**src/rtl/cpu_clock_control_pkg.sv**
```systemverilog
// Shared constants for the AP9 clock-enable block: speed selector codes and FSM states.
package cpu_clock_control_pkg;

  localparam logic [2:0] SPEED_FULL = 3'd0;
  localparam logic [2:0] SPEED_25M  = 3'd1;
  localparam logic [2:0] SPEED_1M   = 3'd2;
  localparam logic [2:0] SPEED_1K   = 3'd3;
  localparam logic [2:0] SPEED_25HZ = 3'd4;

  typedef enum logic [1:0] {
    ST_RUN  = 2'd0,
    ST_HALT = 2'd1,
    ST_STEP = 2'd2
  } state_t;

endpackage

```
**src/rtl/cpu_clock_control_if.sv**
```systemverilog
// Divider taps, run controls and clock-enable outputs between clock_divider, the core and cpu_clock_control.
interface cpu_clock_control_if #(
  parameter int CNT_W = 32
) ();

  logic             clock25Mhz;
  logic             clock1Mhz;
  logic             clock1Khz;
  logic             clock25hz;
  logic [2:0]       speed_sel;
  logic             step_button;
  logic             halt_request;
  logic             run_request;
  logic             cpu_ce;
  logic             halted;
  logic [CNT_W-1:0] ce_count;

  modport master (
    output clock25Mhz, clock1Mhz, clock1Khz, clock25hz,
    output speed_sel, step_button, halt_request, run_request,
    input  cpu_ce, halted, ce_count
  );

  modport slave (
    input  clock25Mhz, clock1Mhz, clock1Khz, clock25hz,
    input  speed_sel, step_button, halt_request, run_request,
    output cpu_ce, halted, ce_count
  );

endinterface

```
**src/rtl/cpu_clock_control_button_debouncer.sv**
```systemverilog
// Step push-button conditioning: 2-flop synchroniser, tick-counted debounce and a one-cycle press pulse.
module button_debouncer #(
  parameter int DEBOUNCE_MS = 5
) (
  input  logic clock,
  input  logic reset,
  input  logic tick,
  input  logic raw,
  output logic stable,
  output logic press
);

  localparam int CW = $clog2(DEBOUNCE_MS + 1);

  logic          sync1;
  logic          sync2;
  logic [CW-1:0] cnt;

  always_ff @(posedge clock) begin
    if (reset) begin
      sync1  <= 1'b0;
      sync2  <= 1'b0;
      stable <= 1'b0;
      press  <= 1'b0;
      cnt    <= '0;
    end else begin
      sync1 <= raw;
      sync2 <= sync1;
      press <= 1'b0;
      // Any cycle where the input agrees with the accepted level restarts the count.
      if (sync2 == stable) begin
        cnt <= '0;
      end else if (tick) begin
        if (cnt == CW'(DEBOUNCE_MS - 1)) begin
          stable <= sync2;
          press  <= sync2;
          cnt    <= '0;
        end else begin
          cnt <= cnt + CW'(1);
        end
      end
    end
  end

endmodule

```
**src/rtl/cpu_clock_control.sv**
```systemverilog
// Core clock-enable generator: divider edge detect, speed mux, run/halt/step FSM and enable counter.
module cpu_clock_control
  import cpu_clock_control_pkg::*;
#(
  parameter int DEBOUNCE_MS  = 5,
  parameter bit START_HALTED = 1'b0,
  parameter int CNT_W        = 32
) (
  input logic               clock,
  input logic               reset,
  cpu_clock_control_if.slave bus
);

  localparam state_t RESET_STATE = START_HALTED ? ST_HALT : ST_RUN;

  logic [3:0]       div_in;
  logic [3:0]       div_prev;
  logic [3:0]       div_tick;
  logic [2:0]       sel_q;
  logic             sel_tick;
  logic             step_press;
  state_t           state_q;
  state_t           state_next;
  logic             ce_next;
  logic             cpu_ce_q;
  logic             halted_q;
  logic [CNT_W-1:0] count_q;

  assign div_in = {bus.clock25hz, bus.clock1Khz, bus.clock1Mhz, bus.clock25Mhz};

  // History resets high like the divider outputs, so leaving reset never looks like a rising edge.
  always_ff @(posedge clock) begin
    if (reset) begin
      div_prev <= '1;
      sel_q    <= SPEED_FULL;
    end else begin
      div_prev <= div_in;
      sel_q    <= bus.speed_sel;
    end
  end

  assign div_tick = div_in & ~div_prev;

  always_comb begin
    sel_tick = 1'b0;
    case (sel_q)
      SPEED_FULL: sel_tick = 1'b1;
      SPEED_25M:  sel_tick = div_tick[0];
      SPEED_1M:   sel_tick = div_tick[1];
      SPEED_1K:   sel_tick = div_tick[2];
      SPEED_25HZ: sel_tick = div_tick[3];
      default:    sel_tick = 1'b0;
    endcase
  end

  button_debouncer #(
    .DEBOUNCE_MS(DEBOUNCE_MS)
  ) u_debouncer (
    .clock (clock),
    .reset (reset),
    .tick  (div_tick[2]),
    .raw   (bus.step_button),
    .stable(),
    .press (step_press)
  );

  always_comb begin
    state_next = state_q;
    ce_next    = 1'b0;
    case (state_q)
      ST_RUN: begin
        ce_next = sel_tick & ~bus.halt_request;
        if (bus.halt_request) state_next = ST_HALT;
      end
      ST_HALT: begin
        if (bus.halt_request)     state_next = ST_HALT;
        else if (bus.run_request) state_next = ST_RUN;
        else if (step_press)      state_next = ST_STEP;
      end
      ST_STEP: begin
        ce_next    = 1'b1;
        state_next = ST_HALT;
      end
      default: state_next = RESET_STATE;
    endcase
  end

  always_ff @(posedge clock) begin
    if (reset) begin
      state_q  <= RESET_STATE;
      cpu_ce_q <= 1'b0;
      halted_q <= START_HALTED;
      count_q  <= '0;
    end else begin
      state_q  <= state_next;
      cpu_ce_q <= ce_next;
      halted_q <= (state_next != ST_RUN);
      if (cpu_ce_q) count_q <= count_q + CNT_W'(1);
    end
  end

  assign bus.cpu_ce   = cpu_ce_q;
  assign bus.halted   = halted_q;
  assign bus.ce_count = count_q;

endmodule

```
**src/flat_wrapper.sv**
```systemverilog
// flat-port wrapper written by rule: the top's interface ports become plain ports
module cpu_clock_control_flat import cpu_clock_control_pkg::*;
#(
  parameter int DEBOUNCE_MS  = 5,
  parameter bit START_HALTED = 1'b0,
  parameter int CNT_W        = 32
)
  (clock, reset, bus_clock25Mhz, bus_clock1Mhz, bus_clock1Khz, bus_clock25hz, bus_speed_sel, bus_step_button, bus_halt_request, bus_run_request, bus_cpu_ce, bus_halted, bus_ce_count);
  cpu_clock_control_if #(.CNT_W(CNT_W)) bus_i ();
  input logic clock;
  input logic reset;
  input wire logic [$bits(bus_i.clock25Mhz)-1:0] bus_clock25Mhz;
  input wire logic [$bits(bus_i.clock1Mhz)-1:0] bus_clock1Mhz;
  input wire logic [$bits(bus_i.clock1Khz)-1:0] bus_clock1Khz;
  input wire logic [$bits(bus_i.clock25hz)-1:0] bus_clock25hz;
  input wire logic [$bits(bus_i.speed_sel)-1:0] bus_speed_sel;
  input wire logic [$bits(bus_i.step_button)-1:0] bus_step_button;
  input wire logic [$bits(bus_i.halt_request)-1:0] bus_halt_request;
  input wire logic [$bits(bus_i.run_request)-1:0] bus_run_request;
  output wire logic [$bits(bus_i.cpu_ce)-1:0] bus_cpu_ce;
  output wire logic [$bits(bus_i.halted)-1:0] bus_halted;
  output wire logic [$bits(bus_i.ce_count)-1:0] bus_ce_count;
  assign bus_i.clock25Mhz = bus_clock25Mhz;
  assign bus_i.clock1Mhz = bus_clock1Mhz;
  assign bus_i.clock1Khz = bus_clock1Khz;
  assign bus_i.clock25hz = bus_clock25hz;
  assign bus_i.speed_sel = bus_speed_sel;
  assign bus_i.step_button = bus_step_button;
  assign bus_i.halt_request = bus_halt_request;
  assign bus_i.run_request = bus_run_request;
  assign bus_cpu_ce = bus_i.cpu_ce;
  assign bus_halted = bus_i.halted;
  assign bus_ce_count = bus_i.ce_count;
  cpu_clock_control #(.DEBOUNCE_MS(DEBOUNCE_MS), .START_HALTED(START_HALTED), .CNT_W(CNT_W)) u_core (.clock(clock), .reset(reset), .bus(bus_i));
endmodule
```
**config.mk**
```make
export PLATFORM = ihp-sg13g2
export DESIGN_NAME = cpu_clock_control_flat
export DESIGN_NICKNAME = d
export VERILOG_FILES = /design/src/rtl/cpu_clock_control_pkg.sv /design/src/rtl/cpu_clock_control_if.sv /design/src/rtl/cpu_clock_control_button_debouncer.sv /design/src/rtl/cpu_clock_control.sv /design/src/flat_wrapper.sv
export SDC_FILE = /design/constraint.sdc
export NUM_CORES = 1
export LEC_CHECK = 0
export BUFFER_PORTS_ARGS = -buffer_cell sg13g2_buf_2
export CORE_ASPECT_RATIO = 1.2
export CORE_MARGIN = 24
export CORE_UTILIZATION = 33
export CTS_BUF_LIST = sg13g2_buf_16
export DETAILED_ROUTE_END_ITERATION = 10
export PLACE_DENSITY_LB_ADDON = 0.3
export SYNTH_ARGS = -nofsm -noshare
export SYNTH_HDL_FRONTEND = slang
export SYNTH_SLANG_ARGS = --single-unit
```
**constraint.sdc**
```tcl
create_clock -name clock -period 1.5 [get_ports clock]
set_input_delay 0.225 -clock clock [delete_from_list [all_inputs] [get_ports clock]]
set_output_delay 0.225 -clock clock [all_outputs]
set_load 0.02 [all_outputs]
```
## After elaboration in Yosys (flattened, before gate mapping)

Index checks and enable logic that the tools add are counted.

| operators by class | value |
|---|---|
| $add $sub $neg | 2 |
| equal/unequal tests | 8 |
| mux-type cells | 8 |
| bitwise logic cells | 7 |
| reductions and logical operators | 6 |

Operators with widths:

| cell | count |
|---|---|
| adder 32 x 1 -> 32 bit, second input constant | 1 |
| two-way mux 2 bit | 4 |
| == test 3 x 2 -> 1 bit, second input constant | 2 |
| == test 3 bit, second input constant | 2 |
| case mux 2 bit (3 select lines) | 1 |
| case mux 1 bit (5 select lines) | 1 |
| bitwise AND 4 bit | 1 |
| inverter 1 bit | 4 |
| inverter 4 bit | 1 |
| OR reduction 4 bit | 1 |
| adder 3 x 1 -> 3 bit, second input constant | 1 |
| == test 3 x 1 -> 1 bit, second input constant | 1 |
| logical NOT 3 bit | 1 |
| two-way mux 3 bit | 1 |
| AND reduction 3 bit | 1 |
| == test 2 x 1 -> 1 bit, second input constant | 1 |
| == test 2 bit, second input constant | 1 |
| logical NOT 2 bit | 1 |
| case mux 1 bit (2 select lines) | 1 |
| nonzero test 2 bit | 1 |
| OR reduction 2 bit | 1 |
| bitwise AND 1 bit | 1 |
| == test 1 bit | 1 |

| word-level totals | value |
|---|---|
| bits in registers | 50 |
| bits of input ports | 12 |
| output and inout bits | 34 |
| logic and storage cells | 42 |

## Depth between registers and ports, before layout

| logic depth | value |
|---|---|
| depth after elaboration | 5 |
| depth in mapped cells | 6 |
| depth with buffers taken out | 5 |

## Cells and area by module

Synthesis repeated with hierarchy kept, for this count alone.

| unflattened totals | value |
|---|---|
| cells, all modules | 238 |
| area total of the unflattened synthesis | 4291.1 sq um |

By module, submodules not included:

| module | instances | cells an instance | area each (sq um) |
|---|---|---|---|
| cpu_clock_control | 1 | 205 | 3703.2 |
| button_debouncer | 1 | 33 | 587.9 |

## Least setup slack after synthesis

OpenSTA, ideal clock, no wires.

| timing | value |
|---|---|
| path type | register -> register |
| start | register u_core.count_q[12], in the netlist u_core.bus.ce_count[12] |
| end | register u_core.count_q[31], in the netlist u_core.bus.ce_count[31] |
| arrival | 1158 ps |
| data required time | 1374 ps |
| setup slack | 216 ps |
| stages on the path, launching flop included | 6 |
| period minus slack after synthesis | 1284 ps |
| cells stage by stage | dfrbpq_1 > nand4_1 > nor4_2 > nand4_1 > or3_1 > a21oi_1 |

| on the way | value |
|---|---|
| cells in the longest elaborated chain, start to end | 1 |

Ends and longest elaborated chain:

| element | RTL line | source |
|---|---|---|
| start, declared | cpu_clock_control.sv:27 | `logic [CNT_W-1:0] count_q;` |
| start signal, assigned | cpu_clock_control.sv:98 | `if (cpu_ce_q) count_q <= count_q + CNT_W'(1);` |
| adder 32 x 1 -> 32 bit | cpu_clock_control.sv:98 |  |

Every way passes these cells.
A chain may end at the register's enable or synchronous reset.

## Final worst setup path

| timing | value |
|---|---|
| start | register u_core.count_q[0], in the netlist u_core.bus.ce_count[0] |
| end | register u_core.count_q[13], in the netlist u_core.bus.ce_count[13] |

The elaborated chain is that of the path after synthesis.

==> flow_metrics.py <==
metrics = {
    "finish": {
        "nFillCells": 758,
        "diodes": 0,
        "final_layout_size_suffix_gt1_share_pct": 16.8,
        "area_growth_pct": 30.1,
        "final_nets": 354,
        "final_cell_mix": "50 x dfrbpq_1, 50 x tiehi, 46 x buf_2, 35 x nor2_1, 22 x xor2_1",
    },
    "placement": {
        "place_congestion": 0.476,
        "place.detailed.hpwl_um": 5750,
        "portBuffers": 45,
    },
    "route": {
        "vias": 1711,
        "wl_per_cell_um": 20.7,
        "top_layer": "Metal4",
        "first_pass_iters": 4,
        "wl_um": 7160,
        "drc": 0,
        "ant_nets": 0,
        "wl_metal3_um": 3010,
        "drt_iter0_markers": 111,
        "metal2_length_um": 4070,
        "via_per_inst": 4.95,
        "metal4_length_um": 84,
    },
    "logic_synthesis": {
        "syn_area_um2": 4200,
        "synthFlopType": "dfrbpq_1",
        "synth.distinct_cells": 29,
        "synth-seq-area-share_pct": 58.3,
        "yosysTopAreaCellShare_pct": 58.3,
        "synth_seq_cells": 50,
        "ys_warn_count": 1,
        "synthCells": 229,
        "avgSynthCellArea_um2": 18.3,
        "yosys-top-cells-area": "dfrbpq_1 58%, xor2_1 7.6%, nor2_1 6.0%",
        "yosysTopAreaCell": "dfrbpq_1",
    },
    "clocking": {
        "cts_setup_buffers": 0,
        "cts_buffers": 9,
        "holdBufCountCts": 0,
        "cts-root-buf": "buf_16",
        "clk_latency_ps": 160,
        "cts_tree": "built",
        "cts.clk_slew.worst_paths_ps": 20,
        "cts_max_level": 3,
        "clk_path_buf_depth": 2,
        "clock-sinks": 50,
        "post_cts_resized": 0,
    },
    "worst_hold_path": {
        "whs_path_depth": 2,
        "min_to": "u_core.u_debouncer.sync1",
        "hold_path_class": "primary input to register",
        "hold_start": "bus_step_button",
    },
    "setup_path": {
        "cp_max_fo": 6,
        "ff2ff_path_depth": 7,
        "required_ps": 1540,
        "r2r_setup_slack_ps": 160,
        "r2r_end": "u_core.bus.ce_count[13]",
        "startpoint_type": "register",
        "critPathKind": "register to register",
        "critPathArrivalTime_ps": 1380,
        "r2r-start": "u_core.bus.ce_count[0]",
        "cp-end-kind": "register",
    },
    "sta": {
        "fin_crit_ps": 1340,
        "fmax_ghz": 0.747,
        "setup_tns_ps": 0,
        "drv_fanout": 0,
        "fin_crit_sh_pct": 89.3,
        "finalHoldViolations": 0,
        "worst_pin_slew_ps": 250,
        "rsz0062_at_grt": "no",
        "slew_viol_final": 0,
        "setup_violations": 0,
        "slew_headroom_pct": 90.0,
        "clock_skew_ps": 1.81,
    },
    "floorplanning": {
        "die_w_um": 151,
        "ios": 46,
        "taps": 0,
        "core_region_area_um2": 12400,
        "rows": 32,
        "fp.dieH_um": 172,
        "die_area_um2": 25900,
        "initial_core_util_pct": 33.8,
    },
    "pwr": {
        "finalPower_mw": 3.17,
        "irDropWorstVdd_v": 0.00554,
        "power_leakage_nw": 461,
        "pwr_density_cell_nw_per_um2": 580,
    },
    "global_route": {
        "first_global_vias": 1804,
        "grt_pass1_wl_um": 11400,
        "grt_util_all_layers_pct": 4.06,
        "grt_max_degree": 9,
        "grt-ovfl-total": 0,
        "antenna_found_initial": 0,
    },
    "outcome": {
        "status": "completed",
    },
    "flow_run": {
        "max_cap_violations": 0,
    },
}
[through the flow]
step | instance area [µm²] | worst slack (ps) | hold slack (ps) | util, % | cells
2_1_floorplan | 4560 | 216 | 246 | - | 278
3_3_place_gp | 5020 | 212 | 256 | 40.4 | 331
3_5_place_dp | 5020 | 191 | 254 | 40.4 | 331
4_1_cts | 5460 | 176 | 205 | 44.0 | 346
5_1_grt | 5460 | 16.7 | 204 | 44.0 | 346
6_report | 5460 | 161 | 216 | 44.0 | 346
[cell usage after synthesis, drive strengths merged, types with 4 or more instances]
cell type,instances
nand3,14
nand2b,7
nor2b,8
inv,7
nor3,5
a21oi,6
or2,7
and2,4
xor2,22
xnor2,9
dfrbpq,50
nor4,5
buf,6
o21ai,5
nor2,36
nand4,11
nand2,16
[metal layers]
| layer | track usage (%) | vias up |
|---|---|---|
| Metal2 | 10.8 | 700 |
| Metal4 | 0 | 0 |
| Metal1 | - | 987 |
| Metal3 | 5.99 | 24 |
| Metal5 | 0 | - |
[flip-flops by register name (all words and copies together) (netlist names)]
name / cells
u_core.bus.ce_count: 32
u_core.bus.cpu_ce: 1
u_core.bus.halted: 1
u_core.div_prev: 4
u_core.sel_q: 3
u_core.state_q: 2
u_core.u_debouncer.cnt: 3
u_core.u_debouncer.press: 1
u_core.u_debouncer.stable: 1
u_core.u_debouncer.sync1: 1
u_core.u_debouncer.sync2: 1
[cell families (layout without fill, tap and decap cells)]
group	after synthesis	in the layout	share of synthesized area, %
other	1	50	0.173
buffers and inverters	13	81	1.99
AO/OA/AOI/OAI	15	15	3.63
flip-flops	50	50	58.3
XOR/XNOR	31	31	10.7
AND/OR/NAND/NOR	119	119	25.2
[worst max-delay path, cell delays in order, from the launching register on]
cell and delay, ps:
dfrbpq_1 230, nand4_1 120, buf_1 160, nor3_2 200, buf_1 190, nand4_1 150
xor2_1 120, nor2_1 50
[final cells by class]
cell class / instances / area (µm²) / share of cell area, %
sequential: 50 / 2450 / 44.8
tie: 50 / 363 / 6.64
timing repair buffer: 59 / 512 / 9.36
clock inverter: 6 / 32.7 / 0.598
clock buffer: 9 / 408 / 7.47
multi-input combinational: 165 / 1660 / 30.4
inverter: 7 / 38.1 / 0.697
[power breakdown]
part / switching [mW] / internal, mW / total [mW]
Clock: 0.391 / 0.883 / 1.27
Sequential: 0.00696 / 1.82 / 1.83
Combinational: 0.0408 / 0.0262 / 0.0671
[worst max path at each step]
stage / startpoint / to / slack (ps) / cells past startpoint
after floorplan: u_core.bus.ce_count[12] / u_core.bus.ce_count[31] / 220 / 5
after global placement: u_core.bus.ce_count[5] / u_core.bus.ce_count[13] / 210 / 6
after detailed placement: u_core.bus.ce_count[0] / u_core.bus.ce_count[13] / 190 / 7
after CTS: u_core.bus.ce_count[5] / u_core.bus.ce_count[13] / 180 / 6
after global routing: u_core.bus.ce_count[4] / u_core.bus.ce_count[13] / 20 / 6
final: u_core.bus.ce_count[0] / u_core.bus.ce_count[13] / 160 / 7
Note: power is estimated with default switching activity, not from simulation.
